--- config.mk ---
export PLATFORM = asap7
export DESIGN_NAME = spi_master
export DESIGN_NICKNAME = d
export VERILOG_FILES = /design/src/rtl/spi_master.sv
export SDC_FILE = /design/constraint.sdc
export NUM_CORES = 1
export LEC_CHECK = 0
export ABC_CLOCK_PERIOD_IN_PS = 331
export BUFFER_PORTS_ARGS = -buffer_cell BUFx2_ASAP7_75t_R
export CAP_MARGIN = 20
export CELL_PAD_IN_SITES_DETAIL_PLACEMENT = 1
export CELL_PAD_IN_SITES_GLOBAL_PLACEMENT = 2
export CORE_UTILIZATION = 41
export CORNER = BC
export DETAILED_ROUTE_END_ITERATION = 6
export PLACE_DENSITY_LB_ADDON = 0.1
export REMOVE_ABC_BUFFERS = 1
export SYNTH_ARGS = -nofsm -noshare
export SYNTH_HDL_FRONTEND = slang
export SYNTH_SLANG_ARGS = --single-unit
--- constraint.sdc ---
# times in ps, capacitances in fF
create_clock -name i_clock -period 331 [get_ports i_clock]
set_clock_uncertainty 5 [all_clocks]
set_input_delay 33.1 -clock i_clock [delete_from_list [all_inputs] [get_ports i_clock]]
set_output_delay 33.1 -clock i_clock [all_outputs]
set_load 10 [all_outputs]
--- src/rtl/spi_master.sv ---
// Single chip-select SPI master: shifts one SPI_DATA_WIDTH-bit word out on MOSI (MSB first)
// while capturing the word returned on MISO. Every output is driven straight from a register.
module spi_master #(
    parameter int   SPI_DATA_WIDTH = 8,
    parameter int   CLK_DIV        = 4,
    parameter logic CPOL           = 1'b0,
    parameter logic CPHA           = 1'b0,
    parameter int   CS_IDLE_CYCLES = 2
) (
    input  logic                      i_clock,
    input  logic                      i_reset,
    input  logic                      i_enable,
    input  logic [SPI_DATA_WIDTH-1:0] i_data,
    output logic [SPI_DATA_WIDTH-1:0] o_data,
    output logic                      o_done,
    output logic                      o_busy,
    output logic                      o_sclk,
    output logic                      o_mosi,
    input  logic                      i_miso,
    output logic                      o_cs_n
);

    localparam int W      = SPI_DATA_WIDTH;
    localparam int DIV_W  = $clog2(CLK_DIV);
    localparam int EDGE_W = $clog2(2 * W + 1);
    localparam int GAP_W  = (CS_IDLE_CYCLES > 2) ? $clog2(CS_IDLE_CYCLES - 1) : 1;

    localparam logic [DIV_W-1:0]  DIV_LAST  = DIV_W'(CLK_DIV - 1);
    localparam logic [EDGE_W-1:0] EDGE_LAST = EDGE_W'(2 * W);
    // The IDLE cycle that follows GAP still shows busy/cs_n high, so GAP itself is one cycle short.
    localparam logic [GAP_W-1:0]  GAP_LAST  = GAP_W'(CS_IDLE_CYCLES - 2);

    typedef enum logic [2:0] {
        IDLE,
        LEAD,
        SHIFT,
        TRAIL,
        GAP
    } state_t;

    state_t              state_reg, state_next;
    logic [DIV_W-1:0]    div_cnt_reg, div_cnt_next;
    logic [EDGE_W-1:0]   edge_cnt_reg, edge_cnt_next;
    logic [GAP_W-1:0]    gap_cnt_reg, gap_cnt_next;
    logic [W-1:0]        tx_shift_reg, tx_shift_next;
    logic [W-1:0]        rx_shift_reg, rx_shift_next;
    logic [W-1:0]        data_reg, data_next;
    logic                sclk_reg, sclk_next;
    logic                mosi_reg, mosi_next;
    logic                cs_n_reg, cs_n_next;
    logic                busy_reg, busy_next;
    logic                done_reg, done_next;

    logic                tick;
    logic [EDGE_W-1:0]   edge_k;

    assign tick   = (div_cnt_reg == DIV_LAST);
    assign edge_k = edge_cnt_reg + EDGE_W'(1);

    always_ff @(posedge i_clock) begin
        if (i_reset) begin
            state_reg    <= IDLE;
            div_cnt_reg  <= '0;
            edge_cnt_reg <= '0;
            gap_cnt_reg  <= '0;
            tx_shift_reg <= '0;
            rx_shift_reg <= '0;
            data_reg     <= '0;
            sclk_reg     <= CPOL;
            mosi_reg     <= 1'b0;
            cs_n_reg     <= 1'b1;
            busy_reg     <= 1'b0;
            done_reg     <= 1'b0;
        end else begin
            state_reg    <= state_next;
            div_cnt_reg  <= div_cnt_next;
            edge_cnt_reg <= edge_cnt_next;
            gap_cnt_reg  <= gap_cnt_next;
            tx_shift_reg <= tx_shift_next;
            rx_shift_reg <= rx_shift_next;
            data_reg     <= data_next;
            sclk_reg     <= sclk_next;
            mosi_reg     <= mosi_next;
            cs_n_reg     <= cs_n_next;
            busy_reg     <= busy_next;
            done_reg     <= done_next;
        end
    end

    always_comb begin
        state_next    = state_reg;
        div_cnt_next  = div_cnt_reg;
        edge_cnt_next = edge_cnt_reg;
        gap_cnt_next  = gap_cnt_reg;
        tx_shift_next = tx_shift_reg;
        rx_shift_next = rx_shift_reg;
        data_next     = data_reg;
        sclk_next     = sclk_reg;
        mosi_next     = mosi_reg;
        cs_n_next     = cs_n_reg;
        busy_next     = busy_reg;
        done_next     = 1'b0;

        unique case (state_reg)
            IDLE: begin
                busy_next = i_enable;
                cs_n_next = 1'b1;
                if (i_enable) begin
                    state_next    = LEAD;
                    cs_n_next     = 1'b0;
                    div_cnt_next  = '0;
                    edge_cnt_next = '0;
                    rx_shift_next = '0;
                    // CPHA=0 must present the MSB before the first (sampling) edge.
                    if (CPHA == 1'b0) begin
                        mosi_next     = i_data[W-1];
                        tx_shift_next = {i_data[W-2:0], 1'b0};
                    end else begin
                        mosi_next     = 1'b0;
                        tx_shift_next = i_data;
                    end
                end
            end

            LEAD, SHIFT: begin
                if (tick) begin
                    div_cnt_next  = '0;
                    edge_cnt_next = edge_k;
                    sclk_next     = ~sclk_reg;
                    if (edge_k[0]) begin
                        if (CPHA == 1'b0) begin
                            rx_shift_next = {rx_shift_reg[W-2:0], i_miso};
                        end else begin
                            mosi_next     = tx_shift_reg[W-1];
                            tx_shift_next = {tx_shift_reg[W-2:0], 1'b0};
                        end
                    end else begin
                        if (CPHA == 1'b1) begin
                            rx_shift_next = {rx_shift_reg[W-2:0], i_miso};
                        end else if (edge_k != EDGE_LAST) begin
                            mosi_next     = tx_shift_reg[W-1];
                            tx_shift_next = {tx_shift_reg[W-2:0], 1'b0};
                        end
                    end
                    if (state_reg == LEAD) begin
                        state_next = SHIFT;
                    end else if (edge_k == EDGE_LAST) begin
                        state_next = TRAIL;
                    end
                end else begin
                    div_cnt_next = div_cnt_reg + DIV_W'(1);
                end
            end

            TRAIL: begin
                if (tick) begin
                    div_cnt_next = '0;
                    cs_n_next    = 1'b1;
                    done_next    = 1'b1;
                    data_next    = rx_shift_reg;
                    mosi_next    = 1'b0;
                    gap_cnt_next = '0;
                    state_next   = GAP;
                end else begin
                    div_cnt_next = div_cnt_reg + DIV_W'(1);
                end
            end

            GAP: begin
                busy_next = 1'b1;
                if (gap_cnt_reg == GAP_LAST) begin
                    state_next = IDLE;
                end else begin
                    gap_cnt_next = gap_cnt_reg + GAP_W'(1);
                end
            end

            default: begin
                state_next = IDLE;
            end
        endcase
    end

    assign o_data = data_reg;
    assign o_done = done_reg;
    assign o_busy = busy_reg;
    assign o_sclk = sclk_reg;
    assign o_mosi = mosi_reg;
    assign o_cs_n = cs_n_reg;

endmodule

-- Word-level counts from Yosys, hierarchy flattened
Index checks and enable logic that the tools add are counted.
- register bits after elaboration: 40
- input bits: 12
- output and inout port bits: 13
- word-level logic and storage cells: 87
- $add $sub $neg: 3
- equality and inequality tests: 15
- muxes and demuxes: 35
- bitwise logic cells: 2
- reductions and logical operators: 20
- operators with widths (cell ; count):
    2-to-1 mux 8 bit ; 7
    one-hot mux 8 bit (2 select lines) ; 2
    2-to-1 mux 3 bit ; 6
    != test 2 bit (second input constant) ; 7
    one-hot mux 3 bit (4 select lines) ; 1
    2-to-1 mux 5 bit ; 2
    one-hot mux 5 bit (2 select lines) ; 1
    AND reduction 2 bit ; 5
    AND reduction 5 bit ; 2
    nonzero test 2 bit ; 5
    2-to-1 mux 1 bit ; 9
    == test 3 x 2 -> 1 bit (second input constant) ; 2
    one-hot mux 1 bit (2 select lines) ; 3
    AND reduction 6 bit ; 1
    adder 5 x 1 -> 5 bit (second input constant) ; 1
    == test 5 bit (second input constant) ; 1
    != test 5 bit (second input constant) ; 1
    2-to-1 mux 2 bit ; 2
    one-hot mux 2 bit (2 select lines) ; 1
    AND reduction 4 bit ; 1
    OR reduction 2 bit ; 2
    == test 3 x 1 -> 1 bit (second input constant) ; 1
    == test 3 bit (second input constant) ; 1
    logical NOT 3 bit ; 1
    other kinds (9) ; 10

-- Longest topological paths before layout
Gate-level depths: netlist (run 1).
- depth in word-level cells: 6
- gate-level depth with buffers: 8
- gate-level depth less buffers: 5

-- Worst setup path after synthesis (run 1)
Ideal clock, no wire load.
- path type: flip-flop to flip-flop
- start: register state_reg[0]
- end: register tx_shift_reg[5]
- arrival: 179.6 ps
- required time: 310.8 ps
- setup slack: 131.2 ps
- cell stages (with the launch flop): 8
- buffers on the path: 2
- period minus slack after synthesis: 199.8 ps
- cells stage by stage: DFFHQNx1 -> BUFx6f -> AND4x2 -> AO31x2 -> OAI21x1 -> BUFx6f -> NAND2x1 -> OA211x2
- word-level cells in the longest chain between the ends: 4
- ends and longest elaborated chain (item ; line ; text):
    from (decl) ; 41 ; state_t state_reg, state_next;
    from (signal assigned) ; 75 ; state_reg <= state_next;
    == test 3 x 1 -> 1 bit or == test 3 x 2 -> 1 bit (tied branches) ; 104 ; unique case (state_reg)
    OR reduction 2 bit ; 104 ;
    != test 2 bit (no source line) or nonzero test 2 bit (tied branches) ; n/a ;
    AND reduction 5 bit (no source line) ; n/a ;
    to (signal assigned) ; 79 ; tx_shift_reg <= tx_shift_next;
    to (decl) ; 45 ; logic [W-1:0] tx_shift_reg, tx_shift_next;
Several ways; a longest one is shown, not always the timed one.
A chain may end at the register's enable or synchronous reset.

-- Final worst setup path (run 1)
- start: register state_reg[0]
- end: register tx_shift_reg[1]
The elaborated chain is that of the path after synthesis.

==> flow_summary.ini, run 1 <==
[power_and_ir_drop]
seqPwrFrac = 0.568
p_leak_uw = 0.0182
intPower_uw = 233
p_switching_uw = 96.3
swShare = 0.292
power_frac_comb = 0.168
power_density_nw_per_um2 = 11000
ir_drop_uv = 2070
p_clk_frac = 0.264

[timing]
setup-tns-final_ps = 0
worstMarginPinSlew_ps = 134
timing.fmax_ghz = 4.21
rsz0062_at_grt = no
relSlewSlack = 0.581
hold_viol = 0
layout_min_cycle_time_ps = 237
setup_viol = 0
fin_crit_sh = 0.717
hold_ws_ps = 9.21
slew_viol_final = 0

[job]
max_cap_viol_count = 0

[status]
status = completed

[clock_network]
cts_max_level = 2
ctsHoldBuffers = 0
cts_resized = 0
cts-root-buf = BUFx2
cts_buffer_depth = 2
path_clk_slew_ps = 26
numCtsBuffers = 5
clock_latency_ps = 39
cts_setup_buffers = 0
cts_tree = built
cts.sink_count = 38

[logic_synthesis]
synthAdderAreaFrac = 0.00482
ys_types = 29
avgSynthCellArea_um2 = 0.129
synth_cells = 211
synth-compound-area-share = 0.242
synth_comb_area_leader = simple AND/OR/NAND/NOR gates
ys_ff_latch = 38
synth.area.top_cells = DFFHQNx1 (41%), OA211x2 (8.6%), NAND2x1 (6.8%), NOR2x1 (6.8%), AO21x1 (6.1%)
yosysSeqAreaShare = 0.407
synth_area_leader_cell = DFFHQNx1
syn_area_um2 = 27.2
netlist.area_leader.share = 0.407
ys_warn_count = 1
synth-xor-area-share = 0.0118
yosys.area_share.simple = 0.253

[global_route]
grt_pass1_vias = 1832
grt_overflow = 0
grt_pass1_wl_um = 808
grt_max_degree = 28
grt_util_all_layers = 0.0617

[placement]
hpwlAfterDp_um = 357
gp_congestion = 0.511
place_area_um2 = 29.5
io_buffers = 24

[drt]
vias = 1834
dr_wl_m4_um = 24
drc = 0
m2_length_um = 204
wl_m3_um = 240
routed_wl_um = 487
wl_per_cell_um = 1.69
viasPerCell = 6.35
drtIter0Drc = 77
first_pass_iters = 2
drtAntennaViolNets = 0

[critical_path]
crit_required_ps = 357
cp.arrival_ps = 263
startpoint_type = flip-flop
r2r_setup_slack_ps = 94
crit_type = reg -> reg
critical_path_peak_fanout = 16
r2r-start = state_reg[0]
critPathCaptureType = flip-flop
r2r_cells = 5
worstReg2RegEnd = tx_shift_reg[1]

[cells_and_area]
syn_to_final_growth_pct = 10.4
multiInputGateArea_um2 = 13.9
drive_above_1_share = 0.316
fin_area_um2 = 30.0
fin_nets = 242
n_antenna_cell = 0
register_area_um2 = 11.1
final_util = 0.474
num-fill-cells = 452

[floorplanning]
die_y_um = 10.1
rows = 29
fp.dieArea_um2 = 103
io_pins = 25
start_util = 0.429
coreArea_um2 = 63.4
floorplan.die.width_um = 10.1

[hold_path]
whs_path_depth = 2
hold_end = edge_cnt_reg[4]
worstHoldStart = i_reset
hold_class = in -> reg
==> layout make-up <==
cell class | instances | share of cell area
well taps | 58 | 0.0563
repair buffers | 24 | 0.0583
inverters | 23 | 0.0335
flip-flops and latches | 38 | 0.369
clock inverters | 1 | 0.00243
multi-input cells | 138 | 0.464
clock buffers | 7 | 0.0170
==> Yosys cell counts <==
| cell type | instances |
|---|---|
| AND2x2 | 3 |
| AND2x4 | 1 |
| AND3x1 | 18 |
| AND4x1 | 2 |
| AND4x2 | 2 |
| AO21x1 | 19 |
| AO221x1 | 1 |
| AO31x2 | 1 |
| AOI211x1 | 2 |
| AOI21x1 | 3 |
| BUFx2 | 6 |
| BUFx3 | 2 |
| BUFx6f | 4 |
| DFFHQNx1 | 38 |
| INVx1 | 23 |
| MAJx2 | 1 |
| NAND2x1 | 21 |
| NAND2x2 | 1 |
| NOR2x1 | 21 |
| OA211x2 | 20 |
| OA21x2 | 8 |
| OA31x2 | 1 |
| OAI21x1 | 4 |
| OR2x2 | 1 |
| OR3x1 | 4 |
| OR4x1 | 1 |
| OR5x1 | 1 |
| XNOR2x2 | 1 |
| XOR2x2 | 1 |
==> how the worst max path moves through the flow <==
stage	startpoint	end	slack [ps]	cells past startpoint
2_1_floorplan	state_reg[0]	tx_shift_reg[1]	110	5
3_3_place_gp	state_reg[0]	tx_shift_reg[1]	99	5
3_5_place_dp	state_reg[0]	tx_shift_reg[1]	92	5
4_1_cts	state_reg[0]	tx_shift_reg[1]	93	5
5_1_grt	state_reg[0]	tx_shift_reg[1]	84	5
6_report	state_reg[0]	tx_shift_reg[1]	94	5
==> critical path, stage by stage (launching register included) <==
cell      delay (ps)
DFFHQNx1          68
XOR2x2            43
NAND2x2           24
OAI21x1           50
AO21x1            24
AND2x4            14
==> metal layers <==
layer / vias to the layer above / part of all wire / global-route usage
M1: 756 / - / -
M7: - / 0 / 0
M5: 0 / 0.037 / 0.0203
M6: 0 / 0 / 0
M4: 17 / 0.049 / 0.0211
M3: 51 / 0.49 / 0.127
M2: 1010 / 0.42 / 0.132
==> power groups by stage <==
| stage | Sequential (uW) | Combinational [uW] | Clock (uW) |
|---|---|---|---|
| 6_report | 187 | 55.2 | 87.0 |
| 5_1_grt | 188 | 57.7 | 93.2 |
| 4_1_cts | 187 | 55.7 | 89.3 |
| 3_5_place_dp | 194 | 55.4 | 0 |
| 3_3_place_gp | 194 | 54.5 | 0 |
| 2_1_floorplan | 193 | 44.7 | 0 |
==> layout by cell type, fill, tap and decap left out, drive strengths merged <==
master  netlist  routed
AOI21         3       3
OR2           1       1
OA211        20      20
MAJ           1       1
OR5           1       1
OA21          8       8
AND2          4       4
AO221         1       1
AND4          4       4
AOI211        2       2
OA31          1       1
NOR2         21      21
AO21         19      19
NAND2        22      22
AO31          1       1
AND3         18      18
DFFHQN       38      38
XNOR2         1       1
XOR2          1       1
OR3           4       4
BUF          12      31
OR4           1       1
OAI21         4       4
INV          23      24
==> stage by stage <==
| step | power (uW) | instances | setup WS, ps |
|---|---|---|---|
| finish | 330 | 289 | 93.5 |
| global placement | 249 | 281 | 98.6 |
| global route | 339 | 289 | 84.1 |
| detailed placement | 250 | 281 | 91.5 |
| floorplan | 238 | 199 | 110 |
| CTS | 332 | 289 | 92.9 |
==> logic make-up (layout without fill, tap and decap cells) <==
| kind of cell | Yosys count | count (layout) |
|---|---|---|
| simple gates | 76 | 76 |
| xor+xnor | 2 | 2 |
| buf+inv | 35 | 55 |
| compound gates | 59 | 59 |
| flops | 38 | 38 |
| fa+ha+maj | 1 | 1 |
(Power assumes the default switching activity.)
==> inputs of run 2 (changes only) <==
--- a/config.mk
+++ b/config.mk
@@ -5,12 +5,13 @@
 export SDC_FILE = /design/constraint.sdc
 export NUM_CORES = 1
 export LEC_CHECK = 0
-export ABC_CLOCK_PERIOD_IN_PS = 331
+export ABC_AREA = 1
+export ABC_CLOCK_PERIOD_IN_PS = 220
 export BUFFER_PORTS_ARGS = -buffer_cell BUFx2_ASAP7_75t_R
 export CAP_MARGIN = 20
 export CELL_PAD_IN_SITES_DETAIL_PLACEMENT = 1
 export CELL_PAD_IN_SITES_GLOBAL_PLACEMENT = 2
-export CORE_UTILIZATION = 41
+export CORE_UTILIZATION = 39
 export CORNER = BC
 export DETAILED_ROUTE_END_ITERATION = 6
 export PLACE_DENSITY_LB_ADDON = 0.1
==> constraint.sdc (replaced) <==
# times in ps, capacitances in fF
create_clock -name i_clock -period 220 [get_ports i_clock]
set_clock_uncertainty 5 [all_clocks]
set_input_delay 22 -clock i_clock [delete_from_list [all_inputs] [get_ports i_clock]]
set_output_delay 22 -clock i_clock [all_outputs]
set_load 10 [all_outputs]
==> flow_summary.ini, run 2 <==
[floorplanning]
io_pins = 25
rows = 33
die_y_um = 11.2
coreArea_um2 = 81.3
fp.dieArea_um2 = 125
start_util = 0.405
floorplan.die.width_um = 11.2

[cells_and_area]
num-fill-cells = 538
layout_common_cells = INVx1 (49), DFFHQNx1 (36), OAI21x1 (30)
n_antenna_cell = 0
fin_nets = 299
final_common_cell = INVx1
drive_above_1_share = 0.265
syn_to_final_growth_pct = 12.5

[power_and_ir_drop]
ir_drop_uv = 5640
power_uw = 1270
p_leak_uw = 0.0218
power_density_nw_per_um2 = 34200

[clock_network]
cts-root-buf = BUFx2
path_clk_slew_ps = 25
cts_buffer_depth = 2
cts.sink_count = 38
clock_latency_ps = 39
ctsHoldBuffers = 0
numCtsBuffers = 5
cts_max_level = 2
cts_setup_buffers = 0
cts_tree = built

[placement]
hpwlAfterDp_um = 450
io_buffers = 24
gp_congestion = 0.512

[drt]
drtAntennaViolNets = 0
highest-signal-layer = M5
wl_per_cell_um = 1.68
viasPerCell = 6.00
wl_m3_um = 310
drc = 0
routed_wl_um = 593
dr_wl_m4_um = 23
vias = 2119
m2_length_um = 238
first_pass_iters = 3
drtIter0Drc = 36

[status]
status = completed

[hold_path]
hold_class = in -> reg

[timing]
relSlewSlack = 0.722
slew_viol_final = 0
setup-tns-final_ps = 0
worstMarginPinSlew_ps = 88.9
hold_viol = 0
timing.fmax_ghz = 4.81
fin_crit_sh = 0.945
layout_min_cycle_time_ps = 208
rsz0062_at_grt = no
setup_viol = 0

[critical_path]
crit_type = reg -> reg
critical_path_peak_fanout = 8
cp.arrival_ps = 229
crit_required_ps = 241
critPathCaptureType = flip-flop
r2r_setup_slack_ps = 12
startpoint_type = flip-flop

[global_route]
grt_overflow = 0
grt_pass1_vias = 2177
grt_util_all_layers = 0.0629
grt_pass1_wl_um = 987
grt_max_degree = 26

[logic_synthesis]
synth.area.top_cells = DFFHQNx1 (34%), NAND3x1 (14%), OAI21x1 (11%), AOI21x1 (8.5%), INVx1 (6.5%)
synth_async_sr_flop_share = 0
syn_area_um2 = 32.9
netlist.area_leader.share = 0.337
synth_common_cells = INVx1 (49), DFFHQNx1 (38), OAI21x1 (30), NAND3x1 (29), AOI21x1 (24)
synth_cells = 260
yosysSeqAreaShare = 0.337
ys_warn_count = 1
avgSynthCellArea_um2 = 0.127
synth_most_common_cell = INVx1
ys_types = 21
synth_area_leader_cell = DFFHQNx1
ys.flop_type = DFFHQNx1
ys_ff_latch = 38

[job]
max_cap_viol_count = 0
## run 2: cells by family (layout without fill, tap and decap cells)
group           Yosys count  count (layout)  synth area share
compound gates           83              83             0.285
xor+xnor                  2               2           0.00975
buf+inv                  66              93             0.111
flops                    38              38             0.337
simple gates             71              71             0.257
## run 2: worst max-delay path, cell delays in order, from the launching register on
cell      delay (ps)
DFFHQNx2          57
INVx1             22
NAND3x1           13
AOI21x1           17
INVx1             13
NAND2x1           42
NAND3x1           13
AOI21x1           11
## run 2: timing repair
item                                    in CTS  in global routing
resized for setup                            0                  2
hold endpoints to repair                     0                  0
endpoints found under the setup margin       0                  5
## run 2: report_power, final
part | internal (uW) | switching [uW]
Combinational | 208 | 516
Sequential | 331 | 31.5
Clock | 92.2 | 87.4
## run 2: metrics by stage
step           hold WS, ps  worst slack, ps   util  cell area (um2)  std cells
3_3_place_gp          36.5             5.29  0.445             36.2        346
2_1_floorplan         11.7            -67.5      -             31.6        246
4_1_cts               6.65             8.29  0.455             37.0        353
6_report              7.98             12.1  0.455             37.0        353
5_1_grt               6.93             4.50  0.455             37.0        353
3_5_place_dp          36.0             6.15  0.445             36.2        346
## run 2: layer usage
layer,global-route usage,vias up
M7,0,-
M4,0.0156,18
M1,-,886
M6,0,0
M2,0.125,1173
M3,0.141,42
M5,0.0219,0
## run 2: layout make-up
cell class	count	area (um2)	share of cell area
multi-input combinational	156	18.2	0.490
tap	66	1.92	0.0520
sequential	38	11.1	0.300
clock buffer	7	0.831	0.0224
timing repair buffer	34	2.68	0.0725
inverter	52	2.32	0.0626
## run 2: path summary, 6_finish.rpt
path                      to           start  cells after the start
max          rx_shift_reg[0]    state_reg[0]                      7
min          tx_shift_reg[1]       i_data[0]                      4
max reg2reg  rx_shift_reg[0]    state_reg[0]                      7
min reg2reg   div_cnt_reg[1]  div_cnt_reg[1]                      1
